<file path="src/rtl/pool_seq_ctrl.sv">
// Frame sequencer for a combinational 2x2 max-pool: collects a conv map from a byte stream, lets the
// pool datapath settle, captures it and streams the pooled bytes out; no input accepted while busy.
module pool_seq_ctrl #(
   parameter int DW     = 8,
   parameter int N_IN   = 108,
   parameter int N_OUT  = 27,
   parameter int SETTLE = 2
) (
   input  logic                clk,
   input  logic                rst_n,
   input  logic [DW-1:0]       in_data,
   input  logic                in_valid,
   input  logic                in_last,
   output logic                in_ready,
   output logic [N_IN*DW-1:0]  conv_lin,
   input  logic [N_OUT*DW-1:0] pool_lin,
   output logic [DW-1:0]       out_data,
   output logic                out_valid,
   output logic                out_last,
   input  logic                out_ready,
   output logic                busy,
   output logic                frame_done,
   output logic                frame_err,
   output logic [7:0]          frame_cnt
);

   localparam int WW = (SETTLE < 1) ? 1 : $clog2(SETTLE + 1);
   localparam logic [6:0]    IN_END   = 7'(N_IN - 1);
   localparam logic [4:0]    OUT_END  = 5'(N_OUT - 1);
   localparam logic [WW-1:0] SETTLE_V = WW'(SETTLE);

   typedef enum logic [1:0] {S_LOAD, S_WAIT, S_OUT} state_t;

   state_t               state, state_nx;
   logic [6:0]           in_cnt;
   logic [4:0]           out_cnt;
   logic [WW-1:0]        wait_cnt;
   logic                 armed;
   logic [N_OUT*DW-1:0]  result;
   logic                 in_fire, out_fire, in_at_end, out_at_end, settle_done;

   assign in_fire     = in_valid & in_ready;
   assign out_fire    = out_valid & out_ready;
   assign in_at_end   = (in_cnt == IN_END);
   assign out_at_end  = (out_cnt == OUT_END);
   assign settle_done = (state == S_WAIT) && (wait_cnt == SETTLE_V);

   always_ff @(posedge clk) begin
      if (!rst_n) begin
         state <= S_LOAD;
      end else begin
         state <= state_nx;
      end
   end

   always_comb begin
      state_nx = state;
      case (state)
         S_LOAD:  if (in_fire && in_at_end)   state_nx = S_WAIT;
         S_WAIT:  if (settle_done)            state_nx = S_OUT;
         S_OUT:   if (out_fire && out_at_end) state_nx = S_LOAD;
         default:                             state_nx = S_LOAD;
      endcase
   end

   // armed keeps in_ready low for the whole reset, even though state already reads LOAD
   always_comb begin
      in_ready  = armed && (state == S_LOAD);
      out_valid = (state == S_OUT);
      busy      = (state == S_WAIT) || (state == S_OUT);
      out_last  = (state == S_OUT) && out_at_end;
      out_data  = '0;
      for (int j = 0; j < N_OUT; j++) begin
         if (out_cnt == 5'(j)) out_data = result[j*DW +: DW];
      end
   end

   always_ff @(posedge clk) begin
      if (!rst_n) begin
         armed      <= 1'b0;
         in_cnt     <= '0;
         out_cnt    <= '0;
         wait_cnt   <= '0;
         conv_lin   <= '0;
         result     <= '0;
         frame_cnt  <= '0;
         frame_done <= 1'b0;
         frame_err  <= 1'b0;
      end else begin
         armed      <= 1'b1;
         frame_done <= 1'b0;
         frame_err  <= 1'b0;

         if (in_fire) begin
            for (int i = 0; i < N_IN; i++) begin
               if (in_cnt == 7'(i)) conv_lin[i*DW +: DW] <= in_data;
            end
            // a full count always closes the frame; a missing in_last is only flagged
            if (in_at_end) begin
               in_cnt    <= '0;
               frame_err <= ~in_last;
            end else if (in_last) begin
               in_cnt    <= '0;
               frame_err <= 1'b1;
            end else begin
               in_cnt <= in_cnt + 7'd1;
            end
         end

         if (state == S_WAIT) begin
            if (settle_done) begin
               wait_cnt <= '0;
               result   <= pool_lin;
            end else begin
               wait_cnt <= wait_cnt + WW'(1);
            end
         end

         if (out_fire) begin
            if (out_at_end) begin
               out_cnt    <= '0;
               frame_done <= 1'b1;
               frame_cnt  <= frame_cnt + 8'd1;
            end else begin
               out_cnt <= out_cnt + 5'd1;
            end
         end
      end
   end

endmodule

</file>
<file path="config.mk">
export PLATFORM = asap7
export DESIGN_NAME = pool_seq_ctrl
export DESIGN_NICKNAME = d
export VERILOG_FILES = /design/src/rtl/pool_seq_ctrl.sv
export SDC_FILE = /design/constraint.sdc
export NUM_CORES = 2
export LEC_CHECK = 0
export ABC_AREA = 1
export BUFFER_PORTS_ARGS = -buffer_cell BUFx2_ASAP7_75t_R
export CAP_MARGIN = 10
export CORE_UTILIZATION = 51
export CORNER = WC
export DETAILED_ROUTE_END_ITERATION = 10
export GPL_ROUTABILITY_DRIVEN = 0
export PLACE_DENSITY = 0.87
export SYNTH_ARGS = -nofsm -noshare
export SYNTH_HDL_FRONTEND = slang
export SYNTH_SLANG_ARGS = --single-unit
</file>
<file path="constraint.sdc">
# times in ps, capacitances in fF
create_clock -name clk -period 490 [get_ports clk]
set_clock_uncertainty 20 [all_clocks]
set_input_delay 0 -clock clk [delete_from_list [all_inputs] [get_ports clk]]
set_output_delay 0 -clock clk [all_outputs]
set_load 0.5 [all_outputs]
</file>
== After elaboration in Yosys (flattened, before gate mapping) ==
Index checks and enable logic that the tools add are counted.
Widths: inputs -> output; s select.

* Add/sub/neg operators: 4
* Equal/unequal tests: 139
* Mux-type cells: 39
* Bitwise logic cells: 3
* Reductions and logical operators: 122

{| class="wikitable"
|+ Operators with widths
! operator !! number
|-
| $eq 7x7->1 const B || 44
|-
| $eq 7x6->1 const B || 32
|-
| $reduce_and 2->1 || 112
|-
| $mux 8 || 27
|-
| $eq 7x5->1 const B || 16
|-
| $eq 7x4->1 const B || 8
|-
| $eq 5x5->1 const B || 11
|-
| $eq 5x4->1 const B || 8
|-
| $eq 7x3->1 const B || 4
|-
| $eq 5x3->1 const B || 4
|-
| $eq 7x2->1 const B || 2
|-
| $mux 7 || 2
|-
| $eq 5x2->1 const B || 2
|-
| $add 8x1->8 const B || 1
|-
| $mux 2 || 4
|-
| $add 7x1->7 const B || 1
|-
| $eq 7x1->1 const B || 1
|-
| $logic_not 7->1 || 1
|-
| $pmux 2 s3 || 1
|-
| $add 5x1->5 const B || 1
|-
| $eq 5x1->1 const B || 1
|-
| $logic_and 1x1->1 || 5
|-
| $logic_not 5->1 || 1
|-
| $mux 5 || 1
|-
| other kinds (11) || 17
|}

* Register bits: 1107
* Input bits: 229
* Output and inout port bits: 886
* Logic and storage cells: 424

== Longest topological paths before layout ==
* Depth after elaboration: 28
* Depth in mapped cells: 11
* Gate-level depth less buffers: 10

== Worst setup path after synthesis ==
OpenSTA, ideal clock, no wires.

* Path type: reg-to-reg
* Start point: reg in_cnt[2]
* End point: reg conv_lin[862]
* Setup time: 28.1 ps
* Data arrival time: 480.6 ps
* Required time: 441.9 ps
* Path slack: -38.7 ps
* Stages on the path, launching flop included: 11
* Buffers on the path: 1
* Clock period less this slack: 528.7 ps
* Cell sequence: DFFHQNx1 -> INVx1 -> NOR2x1 -> AND2x2 -> INVx1 -> NOR2x1 -> AND2x2 -> BUFx2 -> NOR2x1 -> AO21x1 -> AND2x2

* Word-level cells in the longest chain between the ends: 2

{| class="wikitable"
|+ RTL lines
! item !! RTL line !! text
|-
| start, declared || 35 || <nowiki>logic [6:0] in_cnt;</nowiki>
|-
| start signal, assigned || 106 || <nowiki>in_cnt <= in_cnt + 7'd1;</nowiki>
|-
| $eq 7x7->1 || 96 || <nowiki>if (in_cnt == 7'(i)) conv_lin[i*DW +: DW] <= in_data;</nowiki>
|-
| $reduce_and 2->1 (no line) || -- ||
|-
| end signal, assigned by index || 96 ||
|-
| end, declared || 15 || <nowiki>output logic [N_IN*DW-1:0] conv_lin,</nowiki>
|}

Every way passes these cells.
A chain may end at the register's enable or synchronous reset.

== Worst setup path after layout ==
* Start point: reg out_cnt[4]
* End point: out out_data[3]

* Word-level cells in the longest chain between the ends: 28
* Elaborated cells between the ends (all ways): 54
* Classes of those cells: 26 x eq/ne; 27 x mux; 1 x reduce/logical

{| class="wikitable"
|+ RTL lines
! item !! RTL line !! text
|-
| start, declared || 36 || <nowiki>logic [4:0] out_cnt;</nowiki>
|-
| start signal, assigned || 125 || <nowiki>out_cnt <= out_cnt + 5'd1;</nowiki>
|-
| $logic_not 5->1 || 74 || <nowiki>if (out_cnt == 5'(j)) out_data = result[j*DW +: DW];</nowiki>
|-
| $mux 8 (26 in series) || 74 ||
|-
| $mux 8 * || 74 ||
|-
| end, declared || 17 || <nowiki>output logic [DW-1:0] out_data,</nowiki>
|}

Mark *: on every way between the ends. The rest lies on a longest branch, timed or not.

==> metrics.txt <==
Comb pwr share 9.2%; worst slew pin tran 339 ps; Worst path max stage delay 105 ps; die area 1670 um2; CTS Buffer Depth 3; Clock Pin Slew Worst Setup and Hold Paths 28 ps; vias in the first global route 65400; crit share post-route 143%; Yosys top cell area share 41.8%; Yosys warnings 1; sequential share of power 51.1%; detail-routed via count per cell 8.37; first-pass GRT wire length 42.3 mm; worst-path cell chain BUFx4f, NOR2x2, NAND2x1, OAI22x1, NOR2x1, NAND2x1, NOR2x1, NAND2x1, BUFx3; Synth top cells by count 1107 x DFFHQNx1, 1026 x INVx1, 875 x BUFx2, 590 x NAND2x1, 441 x OA211x2; Site Rows 143; CTS tree done; largest net degree at the start of global routing 131; Detail Placement HPWL 16.1 mm; simple logic cell fraction of the synthesized area 20.4%; final hold viol count 0; synthesized area 772 um2; cell mode on critical path NAND2x1; leakage 15.8 uW; Pre-antenna DRT Iters 5; dpl ws -11.4 ps; WP buf/inv 2; Yosys top cell by area DFFHQNx1; GRT Util Overall 21.0%; share of layout cells above drive strength 1 48.7%; crit path DAT 681 ps; CP Launch Type flop; syn_nets 6610; XOR/XNOR Fraction of Synth Area 0.104%; sw frac 24.1%; Clock Latency Late Sink 169 ps; Clock Sinks 1107; most common cell in the netlist DFFHQNx1; Hold Path Class in -> reg; Compound-Gate Fraction of Synth Area 22.6%; post-synthesis cell type count 33; Slew Limit Headroom -5.98%; Area growth, synth to finish 29.4%; worst vdd ir 0.00335 V; TritonCTS Buffers 60; H-tree levels 2; Critical Path RT 470 ps; 1st-iter DRT viols 2175; Synth Instances 6381; Crit Path Max Fanout 6; CP delay by family, top simple AND/OR/NAND/NOR gates; failing checks slew limit, setup timing; ys flop type DFFHQNx1; final setup violation count 560; P_int 3120 uW; PD cells 4140 nW/um2; critical path class reg -> out; Root Buffer BUFx8; Adder-Cell Fraction of Synth Area 0%; routed length per instance 3.59 um; die width 40.9 um; CP max stage cell DFFHQNx1; Core Area 1500 um2; main combinational cell family by area after synthesis compound AO/OA/AOI/OAI gates; Clock Power Share 39.8%; status finished, violations left; Mean Syn Cell Area 0.121 um2; max_cap viols 0; FFs w/ async S/R, synth 0%; final setup margin -211 ps; Pins Over Slew Limit 29; antenna cells 0; WL final 32.0 mm; RSZ-0062 raised after global routing true; Sw Pwr 995 uW; minimum clock period 701 ps; Port Buffers 1114; # nets final 8746; DRC violations left 0; grt total ovfl 0; Crit. End Element primary output; final core occ 66.6%; IO Pins 1115; Final ANT Viol Nets 0; Die Ht 40.9 um; register area share after synthesis 41.8%; Via Count 74700; Initial Utilization 51.5%; FF+latch count, synth 1107; synth top area cells DFFHQNx1 42%, BUFx2 8.3%, NAND2x1 6.7%, OA211x2 6.7%, INVx1 5.8%; fmax 1.43 GHz
worst reg2reg max path, stage by stage, from the launching register on:
cell and delay [ps]:
DFFHQNx1 105, INVx2 37, BUFx4f 47, AND3x1 52, BUFx2 34, BUFx2 27, NAND2x1 31, BUFx6f 43
INVx1 26, BUFx2 42, OAI21x1 22, AOI21x1 21
metrics by stage:
stage / TNS [ps] / total power (uW) / area, um2 / cells / hold slack (ps)
after floorplan: -7095 / 2300 / 777 / 6381 / -36.0
after global placement: -474 / 2360 / 827 / 7256 / 43.1
after global routing: -23952 / 4170 / 999 / 8923 / 1.72
final: -14309 / 4130 / 999 / 8923 / 13.8
after CTS: -5896 / 4060 / 985 / 8862 / 0.298
after detailed placement: -630 / 2360 / 827 / 7256 / 43.7
path summary, 6_finish.rpt:
| kind | cells after the start | start | slack [ps] | to |
|---|---|---|---|---|
| setup reg to reg | 11 | out_cnt[4]$_SDFFE_PN0P_ | -56 | frame_cnt[7]$_SDFFE_PN0P_ |
| hold / removal | 8 | in_last | 14 | frame_err$_SDFF_PN0_ |
| setup / recovery | 9 | out_cnt[4]$_SDFFE_PN0P_ | -211 | out_data[3] |
| hold reg to reg | 1 | conv_lin[400]$_SDFFE_PN0P_ | 58 | conv_lin[400]$_SDFFE_PN0P_ |
cells by family (layout without fill, tap and decap cells):
| family | count (synthesis) | in the layout |
|---|---|---|
| buf+inv | 1976 | 4151 |
| simple gates | 1707 | 1716 |
| compound gates | 1586 | 1586 |
| flops | 1107 | 1107 |
| xor+xnor | 5 | 5 |
repair_timing:
item | CTS | global route
cloned | 70 | 23
pin swaps | 93 | 155
endpoints found under the setup margin | 542 | 1038
hold buffers | 1349 | 0
hold endpoints to repair | 987 | 0
setup buffers | 77 | 62
power groups by stage:
stage / logic (uW) / registers, uW / clock network (uW)
final: 379 / 2110 / 1640
after CTS: 341 / 2110 / 1610
after floorplan: 117 / 2190 / 0
after global placement: 175 / 2190 / 0
after global routing: 379 / 2110 / 1680
after detailed placement: 176 / 2190 / 0
flip-flops by register name (all words and copies together) (netlist names):
register and count:
armed 1, conv_lin 864, frame_cnt 8, frame_done 1
frame_err 1, in_cnt 7, out_cnt 5, result 216
state 2, wait_cnt 2
cells in the final DEF (no fill, tap or decap), types with 58 or more instances in the layout:
cell | netlist | routed
OR4x1 | 93 | 92
NOR2x1 | 368 | 343
BUFx12f | 3 | 112
AOI21x1 | 257 | 257
BUFx16f | 0 | 58
OA211x2 | 441 | 441
OR3x1 | 138 | 138
OA21x2 | 295 | 295
AO21x1 | 273 | 273
AND2x2 | 145 | 142
DFFHQNx1 | 1107 | 1105
BUFx2 | 875 | 2637
OAI21x1 | 260 | 260
BUFx3 | 41 | 92
AND3x1 | 273 | 269
INVx1 | 1026 | 992
BUFx6f | 8 | 137
NAND2x2 | 42 | 78
NAND2x1 | 590 | 563
per-layer routing:
layer / vias up / wire (um) / track usage (%)
M5: 218 / 3400 / 12.7
M1: 24200 / - / -
M2: 36900 / 7580 / 38.2
M4: 2891 / 5740 / 8.91
M3: 10300 / 14800 / 42.5
M7: - / 340 / 1.35
M6: 122 / 105 / 0.255
area by class of cell:
| type | instances | area, um2 |
|---|---|---|
| clock buffer | 88 | 23.9 |
| clock inverter | 22 | 3.63 |
| fill | 5125 | 500 |
| inverter | 1031 | 45.9 |
| multi-input combinational | 3307 | 338 |
| sequential | 1107 | 323 |
| tap | 358 | 10.4 |
| timing repair buffer | 3008 | 254 |
| timing repair inverter | 2 | 0.292 |
No activity file was read; power rests on OpenSTA's default activity.
